[src/rtl/sc_sng_pkg.sv]
// sc_sng_pkg: FSM state type, maximal-length LFSR tap tables and seed sanitising for the gb4ed SNG
package sc_sng_pkg;

    typedef enum logic {IDLE, RUN} state_t;

    localparam int MAXW = 16;

    function automatic logic [MAXW-1:0] taps_pri(input int w);
        case (w)
            4:       return 16'h000C;
            5:       return 16'h0014;
            6:       return 16'h0030;
            7:       return 16'h0060;
            8:       return 16'h00B8;
            9:       return 16'h0110;
            10:      return 16'h0240;
            11:      return 16'h0500;
            12:      return 16'h0829;
            13:      return 16'h100D;
            14:      return 16'h2015;
            15:      return 16'h6000;
            16:      return 16'hD008;
            default: return 16'h0000;
        endcase
    endfunction

    function automatic logic [MAXW-1:0] taps_alt(input int w);
        logic [MAXW-1:0] p, a;
        p = taps_pri(w);
        a = MAXW'(32'd1 << (w - 1));
        for (int b = 0; b < MAXW; b++)
            if (b < w - 1 && ((p >> b) & 16'd1) != 16'd0)
                a = a | MAXW'(32'd1 << (w - 2 - b));
        return a;
    endfunction

    function automatic logic [MAXW-1:0] seed_fix(input int s, input int w);
        logic [31:0] v;
        v = 32'(s) & ((32'd1 << w) - 32'd1);
        return MAXW'((v == 32'd0) ? 32'd1 : v);
    endfunction

endpackage

[src/rtl/sc_lfsr.sv]
// sc_lfsr: Fibonacci LFSR with seed reload and step enable
module sc_lfsr #(
    parameter int               WIDTH = 8,
    parameter logic [WIDTH-1:0] TAPS  = '0,
    parameter logic [WIDTH-1:0] SEED  = 1
) (
    input  logic             clk,
    input  logic             rst_n,
    input  logic             load,
    input  logic             en,
    output logic [WIDTH-1:0] q
);

    logic [WIDTH-1:0] q_q, q_d;

    // reload wins over stepping; otherwise hold
    always_comb q_d = load ? SEED : en ? {q_q[WIDTH-2:0], ^(q_q & TAPS)} : q_q;

    // shift register state
    always_ff @(posedge clk or negedge rst_n)
        if (!rst_n) q_q <= SEED;
        else        q_q <= q_d;

    assign q = q_q;

endmodule

[src/rtl/gb4ed_sng.sv]
// gb4ed_sng: captures a pixel window and emits the 21 unipolar bitstreams for gb4ed (optional SC_SNG_SELFCHECK_EN)
module gb4ed_sng
    import sc_sng_pkg::*;
#(
    parameter int WIDTH  = 8,
    parameter int NPIX   = 20,
    parameter int SEED_A = 1,
    parameter int SEED_B = 'h5A
) (
    input  logic                  clk,
    input  logic                  rst_n,
    input  logic                  in_valid,
    output logic                  in_ready,
    input  logic [NPIX*WIDTH-1:0] pix,
    input  logic                  out_ready,
    output logic                  out_valid,
    output logic [NPIX:0]         x,
    output logic                  out_last,
    output logic                  err
);

    localparam logic [WIDTH-1:0] TAPS_A = WIDTH'(taps_pri(WIDTH));
    localparam logic [WIDTH-1:0] TAPS_B = WIDTH'(taps_alt(WIDTH));
    localparam logic [WIDTH-1:0] SA     = WIDTH'(seed_fix(SEED_A, WIDTH));
    localparam logic [WIDTH-1:0] SB     = WIDTH'(seed_fix(SEED_B, WIDTH));
    localparam logic [WIDTH-1:0] LAST   = WIDTH'((1 << WIDTH) - 2);

    state_t                state_q, state_d;
    logic [NPIX*WIDTH-1:0] pix_q, pix_d;
    logic [WIDTH-1:0]      cnt_q, cnt_d, ra, rb, ra_nx, rb_nx, ra_use, rb_use;
    logic [NPIX:0]         x_q, x_d;
    logic                  accept, xfer;

    // state register
    always_ff @(posedge clk or negedge rst_n)
        if (!rst_n) state_q <= IDLE;
        else        state_q <= state_d;

    // accept a window from IDLE; leave RUN once the last slice transfers
    always_comb state_d = (state_q == IDLE) ? (in_valid ? RUN : IDLE) : ((out_ready && out_last) ? IDLE : RUN);

    // handshake outputs decoded from state and slice counter
    always_comb begin
        in_ready  = state_q == IDLE;
        out_valid = state_q == RUN;
        out_last  = out_valid && cnt_q == LAST;
    end

    assign accept = in_ready && in_valid;
    assign xfer   = out_valid && out_ready;

    // LFSR output always equals the random value of the slice currently held in x
    sc_lfsr #(.WIDTH(WIDTH), .TAPS(TAPS_A), .SEED(SA)) u_lfsr_a (
        .clk(clk), .rst_n(rst_n), .load(accept), .en(xfer), .q(ra)
    );

    sc_lfsr #(.WIDTH(WIDTH), .TAPS(TAPS_B), .SEED(SB)) u_lfsr_b (
        .clk(clk), .rst_n(rst_n), .load(accept), .en(xfer), .q(rb)
    );

    // next slice: seeds and fresh window on accept, stepped LFSR values and held window on transfer
    always_comb begin
        ra_nx  = {ra[WIDTH-2:0], ^(ra & TAPS_A)};
        rb_nx  = {rb[WIDTH-2:0], ^(rb & TAPS_B)};
        pix_d  = accept ? pix : pix_q;
        ra_use = accept ? SA : ra_nx;
        rb_use = accept ? SB : rb_nx;
        cnt_d  = accept ? '0 : xfer ? cnt_q + WIDTH'(1) : cnt_q;
        x_d    = x_q;
        x_d[0] = (accept || xfer) ? rb_use[WIDTH-1] : x_q[0];
        for (int i = 0; i < NPIX; i++)
            x_d[i+1] = (accept || xfer) ? (pix_d[i*WIDTH +: WIDTH] >= ra_use) : x_q[i+1];
    end

    // window, slice counter and output slice registers
    always_ff @(posedge clk or negedge rst_n)
        if (!rst_n) begin
            pix_q <= '0;
            cnt_q <= '0;
            x_q   <= '0;
        end else begin
            pix_q <= pix_d;
            cnt_q <= cnt_d;
            x_q   <= x_d;
        end

    assign x = x_q;

`ifdef SC_SNG_SELFCHECK_EN
    localparam logic [WIDTH-1:0] HALF = WIDTH'(1 << (WIDTH - 1));

    logic [WIDTH-1:0] c1_q, c1_d, c0_q, c0_d;
    logic             err_q, err_d;

    // ones tallies of transferred x[1]/x[0]; the final slice is folded in when checking
    always_comb begin
        c1_d  = accept ? '0 : xfer ? c1_q + WIDTH'(x_q[1]) : c1_q;
        c0_d  = accept ? '0 : xfer ? c0_q + WIDTH'(x_q[0]) : c0_q;
        err_d = err_q || (xfer && out_last && (c1_d != pix_q[WIDTH-1:0] || c0_d != HALF));
    end

    // tally and sticky error registers
    always_ff @(posedge clk or negedge rst_n)
        if (!rst_n) begin
            c1_q  <= '0;
            c0_q  <= '0;
            err_q <= 1'b0;
        end else begin
            c1_q  <= c1_d;
            c0_q  <= c0_d;
            err_q <= err_d;
        end

    assign err = err_q;
`else
    assign err = 1'b0;
`endif

endmodule
[config.mk]
export PLATFORM = ihp-sg13g2
export DESIGN_NAME = gb4ed_sng
export DESIGN_NICKNAME = d
export VERILOG_FILES = /design/src/rtl/sc_sng_pkg.sv /design/src/rtl/sc_lfsr.sv /design/src/rtl/gb4ed_sng.sv
export SDC_FILE = /design/constraint.sdc
export NUM_CORES = 1
export LEC_CHECK = 0
export ABC_CLOCK_PERIOD_IN_PS = 1250
export CELL_PAD_IN_SITES_DETAIL_PLACEMENT = 1
export CELL_PAD_IN_SITES_GLOBAL_PLACEMENT = 1
export CORE_ASPECT_RATIO = 1.75
export CORE_UTILIZATION = 50
export DETAILED_ROUTE_END_ITERATION = 16
export DONT_BUFFER_PORTS = 1
export PLACE_DENSITY = 0.79
export SETUP_SLACK_MARGIN = 0.2
export SLEW_MARGIN = 20
export SYNTH_ARGS = -nofsm -noshare
export SYNTH_HDL_FRONTEND = slang
export SYNTH_HIERARCHICAL = 1
export SYNTH_SLANG_ARGS = --single-unit
export TNS_END_PERCENT = 100
[constraint.sdc]
create_clock -name clk -period 1.25 [get_ports clk]
set_input_delay 0.1875 -clock clk [delete_from_list [all_inputs] [get_ports clk]]
set_output_delay 0.1875 -clock clk [all_outputs]
set_load 0.01 [all_outputs]
==> results.ini, run 1 <==
[min_path]
hold_class=input port to async pin

[floorplanning]
fp.dieArea_um2=57400
nWellTaps=0
die_width_um=189
dieHeight_um=304
coreArea_um2=40500
pin_count=189
initial_core_util_pct=51.0
std_cell_rows=70

[detailed_routing]
avgRoutedWirePerCell_um=50.2
detail-route-antenna-nets=0
drc=0
initialDrtViolationCount=1780
via_per_inst=8.07
wl_metal3_um=27800
via_count=13285
drt_pre_antenna_iters=6
wl_metal4_um=12600
wl_metal2_um=42200
routed_wl_um=82700

[worst_setup_path]
crit_fanout=6
critPathMaxStageDelay_ps=340
cp.arrival_ps=1750
cp.required_ps=1430
critical_path.slowest_cell=a221oi_1
start_kind=flip-flop
cp-startpoint=out_valid$_DFF_PN0_
rr_worst_depth=10
critPathKind=flip-flop to flip-flop
critical_path.endpoint_type=flip-flop
cpMostUsedCell=inv_8
r2r_slack_ps=-310
r2r-start=out_valid$_DFF_PN0_
cp-endpoint=x[1]$_DFFE_PN0P_
reg2reg_to=x[1]$_DFFE_PN0P_
path_cells=inv_8 -> nand2_2 -> inv_8 -> buf_1 -> buf_8 -> a22oi_1 -> nand3_1 -> a221oi_1 -> buf_2 -> a21oi_2

[grt]
grt_max_degree=207
antenna_found_initial=0
grt_first_pass_wirelength_um=97000
grt_overflow=0
grt_usage_pct=15.1
grt_pass1_vias=11537

[power_and_ir_drop]
ir_drop_uv=15000
leakage_nw=816
powerDensity_nw_per_um2=714

[timing]
setup_viol_count_final=57
slew_viol_final=0
timing.fmax_mhz=640
worst_pin_slew_ps=609
rsz0062_at_grt=yes
period_share_pct=125
drv_fanout=0
worst_slack_ps=-312
whs_ps=-12.8
post-route-min-period_ps=1560
finalSetupTns_ps=-5690
fin_skew_ps=10.8
relSlewSlack_pct=75.7
hold_viol=11

[status]
violations=negative hold slack, negative setup slack
status=finished, violations left

[placement]
place_ws_ps=-75.2
post-dp-hpwl_um=40500
place_area_um2=21600
dp_cells=1351
portBuffers=0
gp_congestion=0.533

[final_layout]
final_layout_size_suffix_gt1_share_pct=20.0
nets=1810
fin_area_um2=29700
area_delta_synth_final_pct=43.7
insertedDiodeCount=0
final_common_cell=dfrbpq_1
layout_common_cells=dfrbpq_1 (199), dlygate4sd3_1 (159), o21ai_1 (127)
fin_cells=1647

[clock_tree]
clock_latency_ps=320
tritoncts=built
clkSlewWorstSetupHoldPaths_ps=30
cts-htree-levels=2
numCtsBuffers=31
root_buffer=buf_8
clock-sinks=206
ctsLongestPathBuffers=3

[synth]
netlist_area_um2=20700
synth_nets=1421
netlist_instances=1257
syn_avg_cell_area_um2=16.4
yosysWarningCount=5

[run]
drv_cap=0

## critical path: cells and delay by family, from the launching register on
| family | cells | cell delay, ps |
|---|---|---|
| AOI/OAI and AO/OA | 3 | 570 |
| buffers and inverters | 5 | 420 |
| and+or+nand+nor | 2 | 230 |
| DFF | 1 | 220 |
## power breakdown
part	internal, mW	switching [mW]
logic	2.58	3.09
registers	9.38	0.427
clock network	3.53	2.19
total	15.5	5.71
## cell type report
cell class	count	area, µm²
clock inverters	1	7.26
tie cells	1	7.26
fillers	2223	10800
flip-flops and latches	206	10100
repair buffers	442	8030
clock buffers	33	1390
multi-input cells	895	9730
inverters	69	426
## registers in the layout, summed over array words and instances, names as in the netlist
register and cells:
pix_q 160, x 21, cnt_q 8, u_lfsr_a/q 8
u_lfsr_b/q 8, out_valid 1
## per-layer routing
| layer | up-vias | part of all wire [%] | track usage [%] |
|---|---|---|---|
| Metal5 | - | 0.16 | 0 |
| Metal2 | 6664 | 51 | 42.7 |
| Metal1 | 5368 | - | - |
| Metal3 | 1231 | 34 | 18.3 |
| Metal4 | 22 | 15 | 2.51 |
## what timing repair did
item / CTS / global route
pin swaps: 59 / 76
resized for setup: 221 / 194
setup buffers: 52 / 51
hold buffers: 154 / 5
hold endpoints to repair: 154 / 5
setup endpoints to repair: 163 / 189
## metrics by stage
| stage | total power [mW] | utilization (%) |
|---|---|---|
| 4_1_cts | 20.0 | 67.9 |
| 2_1_floorplan | 11.9 | - |
| 3_3_place_gp | 13.5 | 53.2 |
| 3_5_place_dp | 13.5 | 53.2 |
| 6_report | 21.2 | 73.3 |
| 5_1_grt | 21.7 | 73.3 |
## how the worst min path moves through the flow
stage,cells past startpoint,slack (ps),end
floorplan,2,270,u_lfsr_a/q[0]$_DFFE_PN1P_
global placement,2,290,pix_q[67]$_DFF_PN0_
detailed placement,2,290,u_lfsr_a/q[0]$_DFFE_PN1P_
CTS,1,0.5,pix_q[114]$_DFF_PN0_
global route,1,2,pix_q[159]$_DFF_PN0_
finish,0,-10,pix_q[125]$_DFF_PN0_
(Power assumes the default switching activity.)
==> run 2: changes to the inputs <==
- ABC_AREA: unset -> 1
==> results.ini, run 2 <==
[timing]
whs_ps=-3.08
hold_viol=2
setup_viol_count_final=81
post-route-min-period_ps=1770
relSlewSlack_pct=82.6
rsz0062_at_grt=yes
fin_skew_ps=7.48
drv_fanout=0
worst_pin_slew_ps=437
period_share_pct=142
slew_viol_final=0
worst_slack_ps=-521
timing.fmax_mhz=565

[floorplanning]
nWellTaps=0
dieHeight_um=312
std_cell_rows=72
initial_core_util_pct=51.1
coreArea_um2=43000
pin_count=189
die_width_um=193
fp.dieArea_um2=60400

[detailed_routing]
via_count=12075
drc=0
wl_metal2_um=40300
detail-route-antenna-nets=0
via_per_inst=6.76
wl_metal3_um=24300
drt_pre_antenna_iters=4
avgRoutedWirePerCell_um=39.8
routed_wl_um=71000
initialDrtViolationCount=1067
wl_metal4_um=6340

[worst_setup_path]
cp-startpoint=out_valid$_DFF_PN0_
path_cells=buf_8 -> nor2_2 -> buf_2 -> buf_8 -> buf_16 -> nand2_2 -> nand2_2 -> buf_1 -> buf_1 -> buf_1 -> buf_1 -> buf_1 -> buf_1 -> buf_1 -> buf_1 -> buf_1 -> buf_1 -> buf_1 -> buf_1
critical_path.slowest_cell=dfrbpq_2
critPathKind=flip-flop to flip-flop
critical_path.endpoint_type=flip-flop
cp.required_ps=1430
crit_fanout=8
cpMostUsedCell=buf_1
start_kind=flip-flop
r2r-start=out_valid$_DFF_PN0_
critPathMaxStageDelay_ps=210
cp.arrival_ps=1950
rr_worst_depth=19

[placement]
gp_congestion=0.528
place_ws_ps=-475
post-dp-hpwl_um=39800
portBuffers=0

[min_path]
hold_class=input port to async pin

[clock_tree]
root_buffer=buf_8
clkSlewWorstSetupHoldPaths_ps=30
clock_latency_ps=310
ctsLongestPathBuffers=3
clock-sinks=206
numCtsBuffers=31
tritoncts=built
cts-htree-levels=2

[power_and_ir_drop]
ir_drop_uv=11100
leakage_nw=951
powerDensity_nw_per_um2=712
total_power_mw=21.1

[final_layout]
final_layout_size_suffix_gt1_share_pct=40.1
area_delta_synth_final_pct=35.1
nets=1948
layout_common_cells=nand2_2 (401), dfrbpq_1 (204), nand2_1 (175)
largest_reg_flops=160
final_common_cell=nand2_2
regMostFlops=pix_q
insertedDiodeCount=0

[synth]
syn_avg_cell_area_um2=15.3
netlist_instances=1435
yosysWarningCount=5
netlist_area_um2=22000
synth_nets=1599

[run]
drv_cap=0

[grt]
grt_first_pass_wirelength_um=89000
grt_pass1_vias=11301
antenna_found_initial=0
grt_overflow=0
grt_usage_pct=12.9
grt_max_degree=207

[status]
status=finished, violations left
violations=negative hold slack, negative setup slack

## run 2: worst paths after layout
kind / to / slack (ps)
min reg2reg: u_lfsr_b/q[5]$_DFFE_PN0P_ / 270
max reg2reg: pix_q[24]$_DFF_PN0_ / -520
max: pix_q[24]$_DFF_PN0_ / -520
min in group clk: pix_q[128]$_DFF_PN0_ / 10
min: pix_q[71]$_DFF_PN0_ / -3
max in group asynchronous: x[2]$_DFFE_PN0P_ / 870
## run 2: repair_timing
item,in CTS,in global routing
setup endpoints to repair,129,149
hold buffers,50,12
setup buffers,80,56
resized for setup,278,152
hold endpoints to repair,69,29
pin swaps,45,72
## run 2: layout make-up
class | instances | area (µm²)
Inverter | 140 | 804
Tie cell | 1 | 7.26
Timing Repair Buffer | 405 | 7400
Sequential cell | 206 | 10100
Clock inverter | 1 | 7.26
Multi-Input combinational cell | 999 | 9960
Fill cell | 2564 | 13300
Clock buffer | 33 | 1390
## run 2: stage by stage
| stage | setup TNS, ps | std cells | instance area (µm²) | utilization (%) |
|---|---|---|---|---|
| floorplan | -2970 | 1435 | 22300 | - |
| global placement | -7970 | 1552 | 22600 | 52.6 |
| detailed placement | -10590 | 1553 | 22600 | 52.6 |
| CTS | -10210 | 1717 | 27800 | 64.6 |
| global route | -23900 | 1785 | 29700 | 69.0 |
| finish | -17110 | 1785 | 29700 | 69.0 |
## run 2: power by group
group / switching (mW) / total, mW / internal (mW)
logic: 3.31 / 5.72 / 2.42
registers: 0.306 / 9.74 / 9.43
clock network: 2.12 / 5.65 / 3.53
total: 5.73 / 21.1 / 15.4
## run 2: layer usage
layer | up-vias | part of all wire [%] | GRT usage (%)
Metal3 | 654 | 34 | 16.2
Metal2 | 6007 | 57 | 36.4
Metal5 | - | 0 | 0
Metal1 | 5414 | - | -
Metal4 | 0 | 8.9 | 0.903
## run 2: worst max-delay path, delay by kind of cell, from the launching register on
| kind | cells | cell delay [ps] |
|---|---|---|
| buffers and inverters | 16 | 1230 |
| and+or+nand+nor | 3 | 210 |
| DFF | 1 | 210 |
==> run 3: changes to the inputs <==
- ABC_CLOCK_PERIOD_IN_PS: 1250 -> 1700
- clock period: 1.25 -> 1.7 ns (I/O delays scaled with it)
==> results.ini, run 3 (synthesis results as in run 2) <==
[detailed_routing]
drc=0
drt_pre_antenna_iters=4
routed_wl_um=52300
via_count=9970
initialDrtViolationCount=708
avgRoutedWirePerCell_um=33.3
detail-route-antenna-nets=0
via_per_inst=6.34

[clock_tree]
tritoncts=built
cts-htree-levels=2
clock-sinks=206
clkSlewWorstSetupHoldPaths_ps=30
root_buffer=buf_8
numCtsBuffers=31
clock_latency_ps=310
ctsLongestPathBuffers=3

[final_layout]
layout_common_cells=nand2_2 (328), nand2_1 (248), dfrbpq_1 (203)
regMostFlops=pix_q
insertedDiodeCount=0
largest_reg_flops=160
nets=1735
final_layout_size_suffix_gt1_share_pct=34.9
final_common_cell=nand2_2
final_core_util_pct=56.9
fillerInstances=2845
area_delta_synth_final_pct=11.4

[power_and_ir_drop]
ir_drop_uv=14200
total_power_mw=14.9
powerDensity_nw_per_um2=611
leakage_nw=1180

[timing]
setup_viol_count_final=0
fin_skew_ps=9.27
finalSetupTns_ps=0
period_share_pct=96.3
drv_fanout=0
worst_slack_ps=62.3
timing.fmax_mhz=611
relSlewSlack_pct=88.0
slew_viol_final=0
worst_pin_slew_ps=300
post-route-min-period_ps=1640
rsz0062_at_grt=yes
hold_viol=0

[floorplanning]
die_width_um=193
nWellTaps=0
coreArea_um2=43000
std_cell_rows=72
pin_count=189
fp.dieArea_um2=60400
dieHeight_um=312
initial_core_util_pct=51.1

[grt]
grt_pass1_vias=10280
grt_overflow=0
grt_max_degree=207
grt_usage_pct=11.1
grt_first_pass_wirelength_um=76400
antenna_found_initial=0

[placement]
place_ws_ps=-191
portBuffers=0
gp_congestion=0.528
post-dp-hpwl_um=39000

[worst_setup_path]
cp.required_ps=1890
cp.arrival_ps=1830
critPathKind=flip-flop to flip-flop
r2r-start=out_valid$_DFF_PN0_
cp-startpoint=out_valid$_DFF_PN0_
start_kind=flip-flop
crit_fanout=7
critical_path.endpoint_type=flip-flop

[status]
status=finished clean

[min_path]
hold_class=input port to async pin

[run]
drv_cap=0

-- run 3: cell count changes in the layout (fill, tap and decap cells not counted), moves of 10 or more --
| cell | previous run | this run |
|---|---|---|
| buf_1 | 156 | 84 |
| buf_16 | 102 | 34 |
| nand2_1 | 175 | 248 |
| buf_8 | 56 | 46 |
| nand2_2 | 401 | 328 |
| dlygate4sd3_1 | 62 | 1 |
-- run 3: what timing repair did --
item                       4_1_cts  5_1_grt
setup endpoints to repair       44       30
resized for setup              120      111
setup buffers                    9       13
pin swaps                       16       46
hold buffers                     1        0
hold endpoints to repair         1        0
-- run 3: critical path, stage by stage, from the launching register on --
cell	delay [ps]
dfrbpq_2	200
inv_4	40
nand2_2	80
buf_8	110
buf_2	110
nand2_1	60
nand2_1	90
a21oi_1	120
nand2_1	70
nand2_1	50
buf_4	110
nand2_2	50
nand2_2	30
nand2_2	50
nand2_2	30
nand2_2	60
nand2_2	40
nand2_2	50
nand2_2	30
nand2_2	60
nand2_2	50
a21oi_2	50
-- run 3: metrics by stage --
stage	instance area [µm²]	cells	hold slack, ps
2_1_floorplan	22000	1435	258
3_3_place_gp	21700	1514	264
3_5_place_dp	21700	1515	275
4_1_cts	23700	1559	29.9
5_1_grt	24500	1572	22.4
6_report	24500	1572	57.0
-- run 3: layout make-up --
class	count	area (µm²)	area share, %
tie	1	7.26	0.0297
clock buffer	33	1390	5.68
sequential	206	10100	41.3
inverter	140	795	3.25
clock inverter	1	7.26	0.0297
timing repair buffer	192	2530	10.3
multi-input combinational	999	9630	39.4
-- run 3: worst paths after layout --
kind / endpoint / slack (ps) / depth (start not counted)
setup / recovery: x[6]$_DFFE_PN0P_ / 60 / 21
hold / removal: x[3]$_DFFE_PN0P_ / 60 / 0
hold reg to reg: u_lfsr_b/q[1]$_DFFE_PN1P_ / 270 / 1
setup reg to reg: x[6]$_DFFE_PN0P_ / 60 / 21
min in group clk: pix_q[47]$_DFF_PN0_ / 60 / 2
max in group asynchronous: cnt_q[5]$_DFFE_PN0P_ / 1390 / 0
-- run 3: where the power goes --
group	total (mW)	internal [mW]	switching (mW)
combinational	3.71	1.58	2.13
clock	4.08	2.60	1.49
sequential	7.14	6.94	0.203
-- run 3: metal layers --
| metal | vias to the layer above | global-route usage [%] | wire [µm] |
|---|---|---|---|
| Metal4 | 0 | 0 | 2220 |
| Metal1 | 4971 | - | - |
| Metal5 | - | 0 | 0 |
| Metal2 | 4753 | 30.2 | 29700 |
| Metal3 | 246 | 15.4 | 20400 |
